==> config.mk <==
export PLATFORM = asap7
export DESIGN_NAME = elastic_config_loader
export DESIGN_NICKNAME = d
export VERILOG_FILES = /design/src/rtl/elastic_config_loader_pkg.sv /design/src/rtl/elastic_config_loader.sv
export SDC_FILE = /design/constraint.sdc
export NUM_CORES = 1
export LEC_CHECK = 0
export ABC_AREA = 1
export ABC_CLOCK_PERIOD_IN_PS = 255
export BUFFER_PORTS_ARGS = -buffer_cell BUFx2_ASAP7_75t_R
export CAP_MARGIN = 20
export CORE_MARGIN = 1
export CORE_UTILIZATION = 30
export CORNER = TC
export CTS_CLUSTER_SIZE = 30
export DETAILED_ROUTE_END_ITERATION = 16
export SLEW_MARGIN = 20
export SYNTH_ARGS = -nofsm -noshare
export SYNTH_HDL_FRONTEND = slang
export SYNTH_SLANG_ARGS = --single-unit
==> constraint.sdc <==
# times in ps, capacitances in fF
create_clock -name clk -period 255 [get_ports clk]
set_input_delay 51 -clock clk [delete_from_list [all_inputs] [get_ports clk]]
set_output_delay 51 -clock clk [all_outputs]
set_load 0.5 [all_outputs]
==> src/rtl/elastic_config_loader_pkg.sv <==
// -----------------------------------------------------------------------------
// elastic_config_loader_pkg
//   Shared CGRA parameter package. It holds:
//     - the CGRA datapath/context constants used across the array,
//     - the default PE count and PE identifier width for the config loader,
//     - the config loader FSM state encoding.
// -----------------------------------------------------------------------------
package elastic_config_loader_pkg;

  // CGRA datapath and context constants
  localparam int DATA_WIDTH              = 16;
  localparam int CONTEXT_SIZE            = 6;  // context slots per PE
  localparam int CONTEXT_SIZE_BIT_LENGTH = 3;  // wide enough for ids 0..7
  localparam int INPUT_NUM_BIT_LENGTH    = 3;
  localparam int OPERATION_BIT_LENGTH    = 4;
  localparam int NEIGHBOR_PE_NUM         = 4;

  // Config loader defaults
  localparam int PE_NUM_DEFAULT           = 16;
  localparam int PE_ID_BIT_LENGTH_DEFAULT = 4;

  // Config loader FSM states
  typedef enum logic [1:0] {
    ST_IDLE  = 2'd0,
    ST_LOAD  = 2'd1,
    ST_START = 2'd2
  } ecl_state_e;

endpackage

==> src/rtl/elastic_config_loader.sv <==
// -----------------------------------------------------------------------------
// elastic_config_loader
//   Accepts a stream of configuration words and broadcasts each valid word to
//   all PEs, with a one-hot write strobe selecting the target PE. After the word
//   marked cfg_last is accepted, execution is started with a one-cycle pulse.
//
// Ports
//   clk, reset_n                 clock, asynchronous active-low reset
//   load_start                   begins a load (only honoured while idle)
//   cfg_valid / cfg_ready        config word handshake
//   cfg_last                     final word of the load
//   cfg_pe_id, cfg_context_id    target PE and context slot
//   cfg_input_index_1/2, cfg_output_mask, cfg_op, cfg_const   payload
//   config_*                     registered payload broadcast to every PE
//   write_config_data            one-hot per-PE write strobe (one cycle)
//   mapping_context_max_id       highest context id written in this load
//   start_exec                   one-cycle execution start pulse
//   busy                         load in progress
//   error                        sticky flag: an invalid word was consumed
// -----------------------------------------------------------------------------
module elastic_config_loader
  import elastic_config_loader_pkg::*;
#(
  parameter int PE_NUM           = PE_NUM_DEFAULT,
  parameter int PE_ID_BIT_LENGTH = PE_ID_BIT_LENGTH_DEFAULT
) (
  input  logic                               clk,
  input  logic                               reset_n,
  input  logic                               load_start,
  input  logic                               cfg_valid,
  output logic                               cfg_ready,
  input  logic                               cfg_last,
  input  logic [PE_ID_BIT_LENGTH-1:0]        cfg_pe_id,
  input  logic [CONTEXT_SIZE_BIT_LENGTH-1:0] cfg_context_id,
  input  logic [INPUT_NUM_BIT_LENGTH-1:0]    cfg_input_index_1,
  input  logic [INPUT_NUM_BIT_LENGTH-1:0]    cfg_input_index_2,
  input  logic [NEIGHBOR_PE_NUM-1:0]         cfg_output_mask,
  input  logic [OPERATION_BIT_LENGTH-1:0]    cfg_op,
  input  logic [DATA_WIDTH-1:0]              cfg_const,
  output logic [INPUT_NUM_BIT_LENGTH-1:0]    config_input_PE_index_1,
  output logic [INPUT_NUM_BIT_LENGTH-1:0]    config_input_PE_index_2,
  output logic [NEIGHBOR_PE_NUM-1:0]         config_output_PE_index,
  output logic [OPERATION_BIT_LENGTH-1:0]    config_op,
  output logic [DATA_WIDTH-1:0]              config_const_data,
  output logic [CONTEXT_SIZE_BIT_LENGTH-1:0] config_index,
  output logic [PE_NUM-1:0]                  write_config_data,
  output logic [CONTEXT_SIZE_BIT_LENGTH-1:0] mapping_context_max_id,
  output logic                               start_exec,
  output logic                               busy,
  output logic                               error
);

  ecl_state_e                         state_q, state_d;
  logic                               cfg_ready_q, cfg_ready_d;
  logic                               busy_q, busy_d;
  logic                               error_q, error_d;
  logic                               start_exec_q, start_exec_d;
  logic [PE_NUM-1:0]                  wr_q, wr_d;
  logic [CONTEXT_SIZE_BIT_LENGTH-1:0] max_id_q, max_id_d;
  logic [INPUT_NUM_BIT_LENGTH-1:0]    in_idx_1_q, in_idx_1_d;
  logic [INPUT_NUM_BIT_LENGTH-1:0]    in_idx_2_q, in_idx_2_d;
  logic [NEIGHBOR_PE_NUM-1:0]         out_mask_q, out_mask_d;
  logic [OPERATION_BIT_LENGTH-1:0]    op_q, op_d;
  logic [DATA_WIDTH-1:0]              const_q, const_d;
  logic [CONTEXT_SIZE_BIT_LENGTH-1:0] ctx_q, ctx_d;

  logic accept;
  logic word_ok;

  // cfg_ready_q mirrors "state is LOAD", so this is the handshake itself.
  assign accept  = cfg_valid && cfg_ready_q;
  assign word_ok = (int'(cfg_pe_id) < PE_NUM) && (int'(cfg_context_id) < CONTEXT_SIZE);

  always_comb begin
    state_d      = state_q;
    error_d      = error_q;
    max_id_d     = max_id_q;
    start_exec_d = 1'b0;
    wr_d         = '0;
    in_idx_1_d   = in_idx_1_q;
    in_idx_2_d   = in_idx_2_q;
    out_mask_d   = out_mask_q;
    op_d         = op_q;
    const_d      = const_q;
    ctx_d        = ctx_q;

    case (state_q)
      ST_IDLE: begin
        if (load_start) begin
          state_d  = ST_LOAD;
          error_d  = 1'b0;
          max_id_d = '0;
        end
      end

      ST_LOAD: begin
        if (accept) begin
          if (word_ok) begin
            // Inline one-hot decode of the target PE.
            for (int i = 0; i < PE_NUM; i++) begin
              wr_d[i] = (int'(cfg_pe_id) == i);
            end
            in_idx_1_d = cfg_input_index_1;
            in_idx_2_d = cfg_input_index_2;
            out_mask_d = cfg_output_mask;
            op_d       = cfg_op;
            const_d    = cfg_const;
            ctx_d      = cfg_context_id;
            if (cfg_context_id > max_id_q) begin
              max_id_d = cfg_context_id;
            end
          end else begin
            error_d = 1'b1;
          end
          if (cfg_last) begin
            state_d = ST_START;
          end
        end
      end

      ST_START: begin
        // START spans the cycle of the final strobe; the pulse registered
        // here therefore lands in the following cycle.
        start_exec_d = 1'b1;
        state_d      = ST_IDLE;
      end

      default: begin
        state_d = ST_IDLE;
      end
    endcase

    cfg_ready_d = (state_d == ST_LOAD);
    busy_d      = (state_d != ST_IDLE);
  end

  always_ff @(posedge clk or negedge reset_n) begin
    if (!reset_n) begin
      state_q      <= ST_IDLE;
      cfg_ready_q  <= 1'b0;
      busy_q       <= 1'b0;
      error_q      <= 1'b0;
      start_exec_q <= 1'b0;
      wr_q         <= '0;
      max_id_q     <= '0;
      in_idx_1_q   <= '0;
      in_idx_2_q   <= '0;
      out_mask_q   <= '0;
      op_q         <= '0;
      const_q      <= '0;
      ctx_q        <= '0;
    end else begin
      state_q      <= state_d;
      cfg_ready_q  <= cfg_ready_d;
      busy_q       <= busy_d;
      error_q      <= error_d;
      start_exec_q <= start_exec_d;
      wr_q         <= wr_d;
      max_id_q     <= max_id_d;
      in_idx_1_q   <= in_idx_1_d;
      in_idx_2_q   <= in_idx_2_d;
      out_mask_q   <= out_mask_d;
      op_q         <= op_d;
      const_q      <= const_d;
      ctx_q        <= ctx_d;
    end
  end

  assign cfg_ready               = cfg_ready_q;
  assign busy                    = busy_q;
  assign error                   = error_q;
  assign start_exec              = start_exec_q;
  assign write_config_data       = wr_q;
  assign mapping_context_max_id  = max_id_q;
  assign config_input_PE_index_1 = in_idx_1_q;
  assign config_input_PE_index_2 = in_idx_2_q;
  assign config_output_PE_index  = out_mask_q;
  assign config_op               = op_q;
  assign config_const_data       = const_q;
  assign config_index            = ctx_q;

endmodule

**Word level (Yosys, flattened, before mapping)**

Cells that the tools add are included.

- Register bits: 58
- Bits in latches: 0
- RAM bits: 0
- Bits in read-only memories: 0
- Input port bits: 42
- Word-level logic and storage cells: 63
- Memories kept: 0

- Add/subtract/negate cells: 0
- Multiply operators: 0
- Divide/modulo/power cells: 0
- Order comparisons: 2
- Equal/unequal tests: 23
- Shifts and indexed selects: 0
- Multiplexer cells: 17
- Bitwise logic cells: 0
- Reductions and logical operators: 8

Operator list:

| kind | number |
|---|---|
| two-way mux 16 bit | 3 |
| equality test 4 bit (second input constant) | 8 |
| equality test 4 x 3 -> 1 bit (second input constant) | 4 |
| two-way mux 3 bit | 4 |
| != test 2 bit (second input constant) | 5 |
| equality test 4 x 2 -> 1 bit (second input constant) | 2 |
| two-way mux 2 bit | 3 |
| case mux 3 bit (2 select lines) | 1 |
| AND reduction 5 bit | 1 |
| equality test 2 x 1 -> 1 bit (second input constant) | 2 |
| equality test 4 x 1 -> 1 bit (second input constant) | 1 |
| zero test 4 bit | 1 |
| two-way mux 1 bit | 4 |
| case mux 2 bit (2 select lines) | 1 |
| AND reduction 4 bit | 1 |
| nonzero test 2 bit | 2 |
| > comparator 3 bit | 1 |
| < comparator 3 bit (second input constant) | 1 |
| AND reduction 3 bit | 1 |
| equality test 2 bit (second input constant) | 1 |
| zero test 2 bit | 1 |
| case mux 1 bit (2 select lines) | 1 |
| logical AND 1 bit | 1 |

**Depth between registers and ports, before layout**

- Depth after elaboration: 5
- Depth in mapped cells: 8

**Worst setup path after synthesis**

Ideal clock, no wire load.

- Kind: register to register
- From: register cfg_ready_q (netlist: cfg_ready)
- To: register wr_q[0] (netlist: write_config_data[0])
- Setup time: 21.9 ps
- Data arrival time: 210.3 ps
- Data required time: 233.1 ps
- Path slack: 22.8 ps
- Cell stages (with the launch flop): 7
- Buffers on the path: 2
- Clock period less this slack: 232.2 ps
- Path through: DFFASRHQNx1 > INVx4 > AND3x4 > AND2x4 > BUFx12f > BUFx12f > AND4x2

- Longest elaborated chain between the ends: 3

RTL lines:

| what | RTL line | RTL |
|---|---|---|
| start: declaration | elastic_config_loader.sv:54 | `logic cfg_ready_q, cfg_ready_d;` |
| start signal: assignment | elastic_config_loader.sv:154 | `cfg_ready_q <= cfg_ready_d;` |
| logical AND 1 bit | elastic_config_loader.sv:71 | `assign accept = cfg_valid && cfg_ready_q;` |
| two-way mux 16 bit | elastic_config_loader.sv:97 | `if (accept) begin` |
| two-way mux 16 bit | elastic_config_loader.sv:87 | `case (state_q)` |
| via wr_d[0] | elastic_config_loader.sv:58 | `logic [PE_NUM-1:0] wr_q, wr_d;` |
| end signal: assignment | elastic_config_loader.sv:158 | `wr_q <= wr_d;` |
| end: declaration | elastic_config_loader.sv:58 |  |

The timed path passes the listed nets, and every way through them passes these cells.
A chain may end at the register's enable or synchronous reset.

**Worst setup path after layout**

- From: register cfg_ready_q (netlist: cfg_ready)
- To: register in_idx_2_q[1] (netlist: config_input_PE_index_2[1])

- Longest elaborated chain between the ends: 2

RTL lines:

| what | RTL line | RTL |
|---|---|---|
| logical AND 1 bit | elastic_config_loader.sv:71 |  |
| AND reduction 3 bit (no line) | n/a |  |
| end signal: assignment | elastic_config_loader.sv:161 | `in_idx_2_q <= in_idx_2_d;` |
| end: declaration | elastic_config_loader.sv:61 | `logic [INPUT_NUM_BIT_LENGTH-1:0] in_idx_2_q, in_idx_2_d;` |

Every way passes these cells.

==> run summary <==
The run finished with clean final reports. The worst relative slew slack came out at 54.6%. The routed wirelength normalized by instance count is 1.45 µm.

The floorplan die width is 13.4 µm. The footprint of the multi-input gates is 12.4 µm². The tree built by TritonCTS fans out to 57 sinks.

Combinational logic is responsible for 42.5% of the overall power. Summed over all layers, the routed wires come to 744 µm. STA classifies the critical path startpoint as a flip-flop. The total negative slack came out at 0 ps. The final count of hold timing violations is 0. The number of buffers created by CTS is 9. Global routing used 5.40% of the available tracks. The placeable core area is 126 µm². From synthesis to final layout, the design area changed by 33.3%.

Synthesis produced 261 cells. The post-layout worst setup margin is 8.22 ps. The internal power of the cells came out at 0.716 mW. The total vias in the final route came out at 2690.

The final worst-path cycle share is 96.8%. The final hold slack came out at 2.15 ps. Setup repair after global routing left no endpoint under its margin. The first global-routing pass estimated 1240 µm of wire. The post-detailed-route DRC marker count is 0. The height of the die came out at 13.4 µm. The TritonCTS clock tree is built. The class of the most critical hold timing path is in2async. The last weighted congestion value of the routability-driven placer is 0.532. The overall die area is 180 µm².

Between clock sinks in the finished design, the worst skew comes to 3.63 ps. The first-iteration detailed-routing DRC count is 47. The number of maximum-capacitance violations came out at 0. The final cell count without fillers is 514.

The final count of pins violating max slew is 0. Summed over all nets, the half-perimeter wirelength after detailed placement is 572 µm. At the pin with the least slew margin, the transition time is 145 ps. The number of nets in the finished design came out at 469.

The setup violation total in the final timing report came out at 0. The portion of the post-synthesis area used by sequential elements is 55.3%. The maximum number of pins on one net before global-route repair came out at 58. Traced cell by cell, the critical path runs through INVx4, AND3x4, AND2x4, BUFx6f, NOR2x1, AO21x2. The number of port buffers came out at 97. Summed over all cells, the static leakage comes to 34.2 nW.

The diode insertion count for antenna repair came out at 0. For this run, the number of Yosys warnings is 1. The longest clock path from root to sink contains 2 buffers. Net switching is 33.9% of the power. For this run, the slowest stage of the critical path takes 74 ps. The initial standard-cell utilization of the core came out at 31.2%. Data on the critical path arrives at its endpoint at 303 ps. The vias per cell is 5.23. The sequential cell area came out at 21.6 µm². The worst IR drop on VDD came out at 5.46 mV. The via count of the first global-routing pass was 2634.

The total power density per cell area is 20800 nW/µm². Derived from the worst setup path, the maximum achievable clock frequency is 4050 MHz. For this design, the slowest cell found on the critical path is DFFASRHQNx1. The post-synthesis instance area is 39.1 µm². The number of filler instances in the final layout came out at 664. For this design the total switching power over the nets is 0.367 mW. The cell family contributing the most delay on the critical path is simple AND/OR/NAND/NOR gates.

The kind of critical path is reg2reg. The placed instances occupy a cell area of 50.2 µm². The boundary pin count came out at 98. STA classifies the critical path endpoint as a flip-flop.

The final period demand of the worst path is 247 ps. The clock-pin slew on the worst setup and hold paths is 20 ps. Data on the critical path is required at its endpoint by 311 ps. The final standard cell area without fillers came out at 52.1 µm². The number of cells after detailed placement came out at 495. The count of distinct cell types in the synthesized netlist came out at 21. The worst setup timing slack at the placement stage came out at 6.53 ps.

Sequential cells burn 38.9% of the power. Of all nets on the critical path, the largest fanout is 30. The floorplan has 41 rows. The aggregate global routing overflow came out at 0. The cell sitting at the root of the clock tree is a BUFx4. The synthesized area per cell came out at 0.150 µm². The number of detailed-route iterations in the first pass is 3.

The flop and latch count out of synthesis is 57. The depth of the CTS H-tree came out at 3. Clock latency on the worst-skew pair, taken at its later pin, is 61 ps. The combined buffer and inverter count along the critical path came out at 2.

The clock network is responsible for 18.6% of the overall power. The post-route netlist has 42.6% of its cells at a drive strength greater than 1. The number of nets with antenna violations after detailed routing came out at 0.
what timing repair did:
action	CTS	global route
hold buffers	0	0
endpoints found under the setup margin	0	20
setup buffers	0	3
resized for setup	0	0
power groups by stage:
| stage | clock, mW | sequential [mW] | combinational (mW) |
|---|---|---|---|
| after global routing | 0.217 | 0.428 | 0.492 |
| after global placement | 0 | 0.430 | 0.449 |
| after floorplan | 0 | 0.422 | 0.328 |
| after detailed placement | 0 | 0.431 | 0.453 |
| after CTS | 0.207 | 0.425 | 0.454 |
| final | 0.202 | 0.421 | 0.460 |
metal layers:
| layer | track usage, % | wire length, µm | vias up |
|---|---|---|---|
| M5 | 2.59 | 45 | 0 |
| M7 | 0 | 0 | - |
| M6 | 0 | 0 | 0 |
| M3 | 9.65 | 333 | 178 |
| M4 | 3.06 | 84 | 62 |
| M2 | 11.6 | 280 | 1385 |
| M1 | - | - | 1065 |
cell type report:
class	instances	share of cell area (%)
clock buffer	12	2.63
clock inverter	4	0.587
inverter	64	5.48
multi-input combinational	126	23.7
sequential	57	41.4
tap	82	4.59
tie	57	4.78
timing repair buffer	112	16.8
through the flow:
step / power, mW / utilization [%]
global placement: 0.880 / 40.0
CTS: 1.09 / 41.3
detailed placement: 0.884 / 40.0
finish: 1.08 / 41.5
floorplan: 0.750 / -
global route: 1.14 / 41.5
cell usage in the layout, fill, tap and decap left out, drive strengths merged:
| master | instances |
|---|---|
| INV | 68 |
| OAI21 | 4 |
| NOR2 | 42 |
| AND2 | 6 |
| AO21 | 35 |
| NAND2 | 13 |
| AND4 | 16 |
| TIEHI | 57 |
| AND3 | 6 |
| DFFASRHQN | 57 |
| AOI21 | 3 |
| AOI22 | 1 |
| BUF | 124 |
state kept, by name, summed over array words and instances, names as in the netlist:
name,count
config_op,4
mapping_context_max_id,3
busy,1
config_output_PE_index,4
config_input_PE_index_2,3
config_input_PE_index_1,3
config_const_data,16
error,1
write_config_data,16
state_q,1
config_index,3
start_exec,1
cfg_ready,1
worst reg2reg max path, stage by stage, from the launching register on:
cell and delay [ps]:
DFFASRHQNx1 74, INVx4 13, AND3x4 28, AND2x4 44, BUFx6f 43, NOR2x1 14
AO21x2 26
synth_stat cells:
cell type     n  area share (%)
INVx2         1            0.15
AND2x4        1            0.37
BUFx2         2            0.37
DFFASRHQNx1  57              55
OAI21x1       4             1.2
AO21x2       31             8.1
NAND2x1      13             2.9
AOI21x1       3            0.89
BUFx3         4            0.89
AO21x1        4            0.89
NOR2x1       42             9.4
AND3x4        1            0.52
BUFx6f        1            0.37
AOI22x1       1            0.37
INVx1        62             6.9
TIEHIx1       1            0.11
BUFx12f       6             4.0
AND3x1        5             1.1
AND2x2        5             1.1
AND4x2       16             4.8
INVx4         1            0.22
kinds of logic (layout without fill, tap and decap cells):
| kind of cell | Yosys count | in the layout | synth area share, % |
|---|---|---|---|
| other cells | 1 | 57 | 0.112 |
| simple gates | 83 | 83 | 20.2 |
| flops | 57 | 57 | 55.3 |
| buf+inv | 77 | 192 | 13.0 |
| compound gates | 43 | 43 | 11.4 |
worst paths after layout:
check                                              to  cells after the start  slack [ps]            start
setup / recovery           config_input_PE_index_2[1]                      6           8        cfg_ready
hold / removal                              cfg_ready                      2           2          reset_n
setup reg to reg           config_input_PE_index_2[1]                      6           8        cfg_ready
hold reg to reg                       config_index[1]                      2          76  config_index[1]
max in group asynchronous       write_config_data[15]                      2         199          reset_n
min in group clk                           state_q[1]                      2           9         cfg_last
(Power assumes the default switching activity.)
